**src/rtl/dmem_arbiter_if.sv**
```systemverilog
`timescale 1ns/1ps
// Signal bundle between the core port (C), the DMA/loader port (D) and the shared
// single-port data memory. The arbiter takes the slave view; requesters and memory take the master view.
interface dmem_arbiter_if #(
  parameter int AW = 10,
  parameter int DW = 32
);
  logic          c_req;
  logic          c_we;
  logic [AW-1:0] c_addr;
  logic [DW-1:0] c_wdata;
  logic          c_gnt;
  logic          c_rvalid;
  logic [DW-1:0] c_rdata;

  logic          d_req;
  logic          d_we;
  logic [AW-1:0] d_addr;
  logic [DW-1:0] d_wdata;
  logic          d_lock;
  logic          d_gnt;
  logic          d_rvalid;
  logic [DW-1:0] d_rdata;

  logic          mem_en;
  logic          mem_we;
  logic [AW-1:0] mem_addr;
  logic [DW-1:0] mem_wdata;
  logic [DW-1:0] mem_rdata;

  modport slave (
    input  c_req, c_we, c_addr, c_wdata,
    input  d_req, d_we, d_addr, d_wdata, d_lock,
    input  mem_rdata,
    output c_gnt, c_rvalid, c_rdata,
    output d_gnt, d_rvalid, d_rdata,
    output mem_en, mem_we, mem_addr, mem_wdata
  );

  modport master (
    output c_req, c_we, c_addr, c_wdata,
    output d_req, d_we, d_addr, d_wdata, d_lock,
    output mem_rdata,
    input  c_gnt, c_rvalid, c_rdata,
    input  d_gnt, d_rvalid, d_rdata,
    input  mem_en, mem_we, mem_addr, mem_wdata
  );
endinterface

```
**src/rtl/dmem_arbiter.sv**
```systemverilog
`timescale 1ns/1ps
// Core/DMA arbiter for the shared data memory: round robin with a bounded DMA burst lock.
// Define DMEM_ARB_CPU_PRIO_EN to give the core fixed priority outside bursts.
module dmem_arbiter #(
  parameter int AW        = 10,
  parameter int DW        = 32,
  parameter int MAX_BURST = 8
) (
  input  logic           clk_x,
  input  logic           rst_n,
  dmem_arbiter_if.slave  bus
);

  typedef enum logic {ARB = 1'b0, BURST = 1'b1} mode_t;

  localparam logic [3:0] CAP = 4'(MAX_BURST);

  mode_t         mode;
  logic          last;
  logic [3:0]    burst_cnt;
  logic          rsel;
  logic          rpend;
  logic          rst_q;

  logic          c_win;
  logic          d_win;
  logic          cap_hit;
  logic          we_w;
  logic [AW-1:0] addr_w;
  logic [DW-1:0] wdata_w;

  always_comb begin
    c_win   = 1'b0;
    d_win   = 1'b0;
    cap_hit = 1'b0;
    if (mode == BURST) begin
      // The cap only bites while C is waiting; C then takes this very cycle.
      cap_hit = bus.c_req && (burst_cnt == CAP);
      d_win   = bus.d_req && !cap_hit;
      c_win   = bus.c_req && !d_win;
    end else begin
`ifdef DMEM_ARB_CPU_PRIO_EN
      c_win = bus.c_req;
`else
      c_win = bus.c_req && (!bus.d_req || last);
`endif
      d_win = bus.d_req && !c_win;
    end
  end

  always_comb begin
    we_w    = 1'b0;
    addr_w  = '0;
    wdata_w = '0;
    if (c_win) begin
      we_w    = bus.c_we;
      addr_w  = bus.c_addr;
      wdata_w = bus.c_wdata;
    end else if (d_win) begin
      we_w    = bus.d_we;
      addr_w  = bus.d_addr;
      wdata_w = bus.d_wdata;
    end
  end

  assign bus.c_gnt     = c_win;
  assign bus.d_gnt     = d_win;
  assign bus.mem_en    = c_win || d_win;
  assign bus.mem_we    = we_w;
  assign bus.mem_addr  = addr_w;
  assign bus.mem_wdata = wdata_w;

  // Read return: memory data lands one cycle after the grant, steered to the owner.
  assign bus.c_rvalid = rpend && !rsel;
  assign bus.d_rvalid = rpend && rsel;
  assign bus.c_rdata  = (rpend && !rsel) ? bus.mem_rdata : '0;
  assign bus.d_rdata  = (rpend && rsel)  ? bus.mem_rdata : '0;

  // Reset asserts asynchronously but releases only after the next clock edge.
  always_ff @(posedge clk_x or negedge rst_n) begin
    if (!rst_n) rst_q <= 1'b0;
    else        rst_q <= 1'b1;
  end

  always_ff @(posedge clk_x or negedge rst_n) begin
    if (!rst_n) begin
      mode      <= ARB;
      last      <= 1'b1;
      burst_cnt <= 4'd0;
      rsel      <= 1'b0;
      rpend     <= 1'b0;
    end else if (!rst_q) begin
      mode      <= ARB;
      last      <= 1'b1;
      burst_cnt <= 4'd0;
      rsel      <= 1'b0;
      rpend     <= 1'b0;
    end else begin
      rpend <= (c_win || d_win) && !we_w;
      if (c_win || d_win) begin
        rsel <= d_win;
        last <= d_win;
      end
      case (mode)
        ARB: begin
          if (d_win && bus.d_lock) begin
            mode      <= BURST;
            burst_cnt <= 4'd1;
          end
        end
        BURST: begin
          if (!bus.d_lock || !bus.d_req || cap_hit) begin
            mode      <= ARB;
            burst_cnt <= 4'd0;
          end else if (bus.c_req && burst_cnt != CAP) begin
            burst_cnt <= burst_cnt + 4'd1;
          end
        end
      endcase
    end
  end

endmodule

```
**src/flat_wrapper.sv**
```systemverilog
// flat-port wrapper written by rule: the top's interface ports become plain ports
module dmem_arbiter_flat 
#(
  parameter int AW        = 10,
  parameter int DW        = 32,
  parameter int MAX_BURST = 8
)
  (clk_x, rst_n, bus_c_req, bus_c_we, bus_c_addr, bus_c_wdata, bus_d_req, bus_d_we, bus_d_addr, bus_d_wdata, bus_d_lock, bus_mem_rdata, bus_c_gnt, bus_c_rvalid, bus_c_rdata, bus_d_gnt, bus_d_rvalid, bus_d_rdata, bus_mem_en, bus_mem_we, bus_mem_addr, bus_mem_wdata);
  dmem_arbiter_if #(.AW(AW), .DW(DW)) bus_i ();
  input  logic clk_x;
  input  logic rst_n;
  input wire logic [$bits(bus_i.c_req)-1:0] bus_c_req;
  input wire logic [$bits(bus_i.c_we)-1:0] bus_c_we;
  input wire logic [$bits(bus_i.c_addr)-1:0] bus_c_addr;
  input wire logic [$bits(bus_i.c_wdata)-1:0] bus_c_wdata;
  input wire logic [$bits(bus_i.d_req)-1:0] bus_d_req;
  input wire logic [$bits(bus_i.d_we)-1:0] bus_d_we;
  input wire logic [$bits(bus_i.d_addr)-1:0] bus_d_addr;
  input wire logic [$bits(bus_i.d_wdata)-1:0] bus_d_wdata;
  input wire logic [$bits(bus_i.d_lock)-1:0] bus_d_lock;
  input wire logic [$bits(bus_i.mem_rdata)-1:0] bus_mem_rdata;
  output wire logic [$bits(bus_i.c_gnt)-1:0] bus_c_gnt;
  output wire logic [$bits(bus_i.c_rvalid)-1:0] bus_c_rvalid;
  output wire logic [$bits(bus_i.c_rdata)-1:0] bus_c_rdata;
  output wire logic [$bits(bus_i.d_gnt)-1:0] bus_d_gnt;
  output wire logic [$bits(bus_i.d_rvalid)-1:0] bus_d_rvalid;
  output wire logic [$bits(bus_i.d_rdata)-1:0] bus_d_rdata;
  output wire logic [$bits(bus_i.mem_en)-1:0] bus_mem_en;
  output wire logic [$bits(bus_i.mem_we)-1:0] bus_mem_we;
  output wire logic [$bits(bus_i.mem_addr)-1:0] bus_mem_addr;
  output wire logic [$bits(bus_i.mem_wdata)-1:0] bus_mem_wdata;
  assign bus_i.c_req = bus_c_req;
  assign bus_i.c_we = bus_c_we;
  assign bus_i.c_addr = bus_c_addr;
  assign bus_i.c_wdata = bus_c_wdata;
  assign bus_i.d_req = bus_d_req;
  assign bus_i.d_we = bus_d_we;
  assign bus_i.d_addr = bus_d_addr;
  assign bus_i.d_wdata = bus_d_wdata;
  assign bus_i.d_lock = bus_d_lock;
  assign bus_i.mem_rdata = bus_mem_rdata;
  assign bus_c_gnt = bus_i.c_gnt;
  assign bus_c_rvalid = bus_i.c_rvalid;
  assign bus_c_rdata = bus_i.c_rdata;
  assign bus_d_gnt = bus_i.d_gnt;
  assign bus_d_rvalid = bus_i.d_rvalid;
  assign bus_d_rdata = bus_i.d_rdata;
  assign bus_mem_en = bus_i.mem_en;
  assign bus_mem_we = bus_i.mem_we;
  assign bus_mem_addr = bus_i.mem_addr;
  assign bus_mem_wdata = bus_i.mem_wdata;
  dmem_arbiter #(.AW(AW), .DW(DW), .MAX_BURST(MAX_BURST)) u_core (.clk_x(clk_x), .rst_n(rst_n), .bus(bus_i));
endmodule
```
**config.mk**
```make
export PLATFORM = ihp-sg13g2
export DESIGN_NAME = dmem_arbiter_flat
export DESIGN_NICKNAME = d
export VERILOG_FILES = /design/src/rtl/dmem_arbiter_if.sv /design/src/rtl/dmem_arbiter.sv /design/src/flat_wrapper.sv
export SDC_FILE = /design/constraint.sdc
export NUM_CORES = 1
export LEC_CHECK = 0
export BUFFER_PORTS_ARGS = -buffer_cell sg13g2_buf_4
export CAP_MARGIN = 20
export CORE_MARGIN = 22
export CORE_UTILIZATION = 30
export DETAILED_ROUTE_END_ITERATION = 8
export PLACE_DENSITY = 0.69
export SYNTH_ARGS = -nofsm -noshare
export SYNTH_HDL_FRONTEND = slang
export SYNTH_SLANG_ARGS = --single-unit
```
**constraint.sdc**
```tcl
create_clock -name clk_x -period 1.14 [get_ports clk_x]
set_input_delay 0.171 -clock clk_x [delete_from_list [all_inputs] [get_ports clk_x]]
set_output_delay 0.171 -clock clk_x [all_outputs]
set_load 0.03 [all_outputs]
```
==> run_results.csv, run 1 <==
group,metric,value,unit
run_status,status,"complete, but fails checks",
run_status,violations,"negative setup slack",
finish,multiInputGateArea,1890,um2
grt,grt_usage,0.0974,
grt,grt_start_max_net_pins,9,
grt,grt_pass1_vias,2702,
finish,syn2layout_area_growth,132,%
detailed_routing,first_pass_iters,4,
critical_path,r2r-end,"u_core.burst_cnt[3]",
floorplan,ioPinCount,235,
logic_synthesis,syn_area,2970,um2
finish,nFillCells,511,
floorplan,coreArea,9770,um2
critical_path,crit_required,970,ps
logic_synthesis,syn_nets,413,
detailed_routing,drt_iter0_drc,87,
cts,clockRootBuffer,"buf_4",
critical_path,worst_ep_arrival_time,1180,ps
logic_synthesis,synth_area_leaders,"o21ai_1 (28%), and2_1 (21%), dfrbpq_1 (15%), inv_1 (9.4%), buf_16 (6.1%)",
cts,cts_buffers,3,
critical_path,crit_type,"reg -> out",
logic_synthesis,synthTopCellsByCount,"o21ai_1 (93), and2_1 (70), inv_1 (51)",
sta,setup_viol,45,
cts,clock_latency,170,ps
placed_design,hpwl,14.1,mm
floorplan,die_y,143,um
logic_synthesis,post-synth-top-count-cell,"o21ai_1",
detailed_routing,drc,0,
critical_path,worstSetupEndpointType,"output pin",
finish,antenna_cells,0,
cts,cts_hold_buf,0,
critical_path,reg2reg_from,"u_core.burst_cnt[1]",
placed_design,portBuffers,234,
hold_path,hp-class,"in -> async",
pwr,irDropWorstVdd,0.00294,V
pwr,p_leak,260,nW
logic_synthesis,ys_seq_area_frac,0.149,
critical_path,rr_worst_depth,6,
sta,drv_slew,0,
sta,rsz0062_at_grt,"yes",
grt,grt_pass1_wl,21.2,mm
sta,timing.hold.ws,182,ps
detailed_routing,vias_per_cell,4.77,
sta,hold_viol,0,
sta,timing.slew.headroom,0.913,
floorplan,die_x,143,um
sta,fin_setup_tns,-7940,ps
sta,post-route-period-util,1.18,
detailed_routing,wire_per_inst,27.6,um
logic_synthesis,synth_cells,290,
cts,cts_buffer_depth,2,
finish,fin_area,6890,um2
pwr,p_per_area,239,nW/um2
logic_synthesis,synthFlopType,"dfrbpq_1",
grt,overflow,0,
sta,fmax,0.740,GHz
placed_design,pre_cts_slack,-104,ps
sta,finalCriticalPeriod,1350,ps
placed_design,dpl_cell_area,6570,um2
logic_synthesis,synth_top_area_share,0.284,
cts,clock-sinks,9,
sta,fin_ws,-211,ps
logic_synthesis,synth_area_leader_cell,"o21ai_1",
detailed_routing,ant_nets,0,
cts,cts_tree,"built",
logic_synthesis,ys_seq_elements,9,
sta,worstMarginPinSlew,218,ps
logic_synthesis,avgSynthCellArea,10.2,um2
cts,path_clk_slew,40,ps
cts,htreeDepth,1,
finish,ff_latch_area,445,um2
placed_design,gp_congestion,0.639,
logic_synthesis,synth_cell_types,26,
detailed_routing,vias,2653,
floorplan,tap-cell-count,0,
floorplan,die_area,20600,um2
grt,antenna_found_initial,0,
critical_path,critPathLaunchType,"flop",
sta,drv_fanout,0,
critical_path,crit_fanout,6,
floorplan,start_util,0.304,
critical_path,rrSetupSlack,70,ps
job,cap_violations,0,
detailed_routing,routed_wl,15.4,mm
finish,drive_above_1_share,0.507,
finish,final_nets,680,
sta,skew,0.484,ps
logic_synthesis,yosysWarningCount,1,
floorplan,num_rows,26,
[timing repair]
item                                    4_1_cts  5_1_grt
pin swaps                                    23       22
gates resized for setup                      18       10
gates cloned                                  0        0
setup buffers                                 3        4
endpoints found under the setup margin       59       94
[area by class of cell]
type | count | area share
flip-flops and latches | 9 | 0.0645
tie cells | 1 | 0.00105
multi-input cells | 204 | 0.274
repair buffers | 287 | 0.612
inverters | 51 | 0.0406
clock buffers | 3 | 0.00632
clock inverters | 1 | 0.000790
[layout by cell type (no fill, tap or decap), drive strengths merged]
cell      n
inv      52
a221oi    1
nor2b     3
tiehi     1
nor3      1
dfrbpq    9
nand2b    4
nand3     3
and4      2
o21ai    93
or2       1
buf     290
a21oi     6
nand2     7
and2     70
nand3b    1
nor2      4
a22oi     2
nor4      1
nand4     5
[metal layers]
layer	routed length (um)	global-route usage	vias to the layer above
Metal2	7050	0.216	1159
Metal4	142	0	0
Metal1	-	-	1468
Metal5	0	0	-
Metal3	8170	0.177	26
[per-stage QoR]
| step | power (mW) | cells | util |
|---|---|---|---|
| after global routing | 1.72 | 556 | 0.705 |
| final | 1.65 | 556 | 0.705 |
| after CTS | 1.64 | 552 | 0.696 |
| after detailed placement | 1.45 | 545 | 0.673 |
| after global placement | 1.44 | 545 | 0.673 |
| after floorplan | 0.891 | 290 | - |
[critical path, stage by stage, from the launching register on]
cell and delay, ps:
dfrbpq_2 190, nor2_2 90, buf_1 90, nand4_1 180, nand2_2 90, buf_8 100, buf_2 100, o21ai_1 70
buf_4 100
[report_power, final]
part | switching (mW) | internal [mW]
clock | 0.0719 | 0.0990
combinational | 0.480 | 0.546
sequential | 0.00592 | 0.442
[cells by family after synthesis]
group | Yosys count | synth area share
AOI/OAI and AO/OA | 102 | 0.315
and+or+nand+nor | 102 | 0.316
buffers and inverters | 76 | 0.218
DFF | 9 | 0.149
other | 1 | 0.00245
[worst max path at each step]
stage | from | to | slack [ps] | cells past startpoint
final | u_core.burst_cnt[1] | bus_mem_addr[9] | -210 | 8
after global routing | u_core.burst_cnt[1] | bus_mem_addr[0] | -270 | 8
after CTS | u_core.mode | bus_mem_wdata[4] | -190 | 7
after detailed placement | u_core.burst_cnt[1] | bus_mem_wdata[4] | -100 | 7
after global placement | u_core.burst_cnt[0] | bus_mem_addr[7] | -30 | 7
after floorplan | u_core.mode | bus_mem_addr[1] | -10 | 6
[state kept, by name (all words and copies together) (netlist names)]
signal            flops
u_core.burst_cnt      4
u_core.last           1
u_core.mode           1
u_core.rpend          1
u_core.rsel           1
u_core.rst_q          1
(Power assumes the default switching activity.)
==> run 2, diff against run 1 <==
- CTS_BUF_LIST: unset -> sg13g2_buf_16
==> run 2 against run 1 <==
- the run still ends with negative setup slack unresolved
- register-to-register slack about the same
- clock skew is essentially flat
- via count is 0.38% higher
- flip-flop and latch count is the same
- utilization increased by 0.78 points
- cell area grew 1.1%
- combinational power about the same
- die area unchanged
- critical endpoint unchanged
- largest cell class unchanged
- largest power group unchanged
- highest routed layer unchanged
==> run_results.csv, run 2 (synthesis results as in run 1) <==
group,metric,value,unit
placed_design,dpl_cell_area,6570,um2
grt,grt_pass1_wl,21.2,mm
cts,clock-sinks,9,
critical_path,rrSetupSlack,70,ps
floorplan,die_area,20600,um2
grt,grt_pass1_vias,2705,
critical_path,worstSetupEndpointType,"output pin",
placed_design,hpwl,14.1,mm
critical_path,r2r-end,"u_core.burst_cnt[3]",
detailed_routing,drc,0,
sta,drv_fanout,0,
floorplan,die_y,143,um
cts,clockRootBuffer,"buf_16",
sta,rsz0062_at_grt,"yes",
sta,finalCriticalPeriod,1280,ps
sta,worstMarginPinSlew,219,ps
run_status,status,"complete, but fails checks",
critical_path,crit_type,"reg -> out",
detailed_routing,metal2Wirelength,7.12,mm
floorplan,coreArea,9770,um2
finish,final_cell_mix,"buf_4 (232), o21ai_1 (93), and2_1 (69)",
sta,fmax,0.779,GHz
floorplan,num_rows,26,
critical_path,cp_cell_sequence,"nor2_2, buf_1, nand4_1, nand2_2, buf_8, buf_2, o21ai_1, buf_4",
finish,final_common_cell,"buf_4",
detailed_routing,wl_metal3,8.15,mm
critical_path,crit_fanout,6,
critical_path,worst_ep_arrival_time,1110,ps
finish,antenna_cells,0,
critical_path,reg2reg_from,"u_core.burst_cnt[1]",
sta,skew,0.391,ps
placed_design,gp_congestion,0.639,
detailed_routing,wire_per_inst,27.7,um
critical_path,crit_cells,8,
detailed_routing,ant_nets,0,
grt,grt_usage,0.0970,
cts,path_clk_slew,20,ps
sta,timing.hold.ws,232,ps
cts,cts_hold_buf,0,
cts,cts_buffers,3,
critical_path,critPathLaunchType,"flop",
critical_path,cp_num_buf_inv,4,
hold_path,hp-class,"in -> async",
critical_path,slowest_delay,180,ps
sta,post-route-period-util,1.13,
finish,largest_reg_flops,4,
sta,setup_viol,45,
job,cap_violations,0,
detailed_routing,wl_metal4,113,um
grt,overflow,0,
pwr,p_per_area,282,nW/um2
critical_path,slowest_stage,"dfrbpq_2",
critical_path,rr_worst_depth,6,
sta,fin_ws,-144,ps
finish,largest_register,"u_core.burst_cnt",
finish,final_nets,679,
floorplan,die_x,143,um
cts,cts_tree,"built",
critical_path,crit_required,970,ps
floorplan,tap-cell-count,0,
pwr,p_leak,258,nW
cts,htreeDepth,1,
sta,hold_viol,0,
run_status,violations,"negative setup slack",
cts,cts_buffer_depth,2,
floorplan,start_util,0.304,
detailed_routing,drt_iter0_drc,92,
finish,syn2layout_area_growth,135,%
finish,drive_above_1_share,0.501,
sta,timing.slew.headroom,0.913,
grt,grt_start_max_net_pins,9,
detailed_routing,routed_wl,15.4,mm
detailed_routing,vias,2663,
sta,drv_slew,0,
grt,antenna_found_initial,0,
cts,clock_latency,120,ps
finish,fin_area,6960,um2
detailed_routing,first_pass_iters,4,
floorplan,ioPinCount,235,
critical_path,crit_family,"buffers and inverters",
placed_design,portBuffers,234,
pwr,irDropWorstVdd,0.00487,V
detailed_routing,vias_per_cell,4.80,
finish,nFillCells,506,
run 2: changes by cell type in the layout (fill, tap and decap cells not counted), sizes merged:
cell / delta
buf: -1
run 2: power breakdown:
part	switching [mW]	internal (mW)
clock	0.103	0.385
combinational	0.480	0.544
sequential	0.00578	0.444
run 2: final cells by class:
class                   count  area (um2)  area share
inverters                  51         279      0.0401
flip-flops and latches      9         445      0.0638
clock buffers               3         136      0.0195
clock inverters             1        5.44    0.000782
tie cells                   1        7.26     0.00104
repair buffers            286        4210       0.604
multi-input cells         204        1890       0.271
run 2: through the flow:
step           TNS, ps  cells  total power [mW]  utilization  setup WS [ps]
6_report         -5250    555              1.96        0.713           -144
5_1_grt          -8340    555              2.04        0.713           -216
4_1_cts          -4350    551              1.95        0.705           -136
3_5_place_dp     -1210    545              1.45        0.673           -104
3_3_place_gp      -438    545              1.44        0.673          -31.8
2_1_floorplan     -254    290             0.891            -          -12.3
run 2: worst max-delay path by stage:
stage	from	to	slack (ps)
2_1_floorplan	u_core.mode	bus_mem_addr[1]	-10
3_3_place_gp	u_core.burst_cnt[0]	bus_mem_addr[7]	-30
3_5_place_dp	u_core.burst_cnt[1]	bus_mem_wdata[4]	-100
4_1_cts	u_core.mode	bus_mem_wdata[4]	-140
5_1_grt	u_core.burst_cnt[1]	bus_mem_addr[0]	-220
6_report	u_core.burst_cnt[1]	bus_mem_addr[9]	-140
run 2: repair_timing:
item / in CTS / in global routing
gates resized for setup: 16 / 9
setup endpoints to repair: 45 / 59
hold endpoints to repair: 0 / 0
pin swaps: 23 / 22
setup buffers: 2 / 4
run 2: layer usage:
layer   GRT usage  vias up  share of wire
Metal5          0        -              0
Metal4          0        0         0.0073
Metal3      0.177       31           0.53
Metal2      0.215     1165           0.46
Metal1          -     1467              -
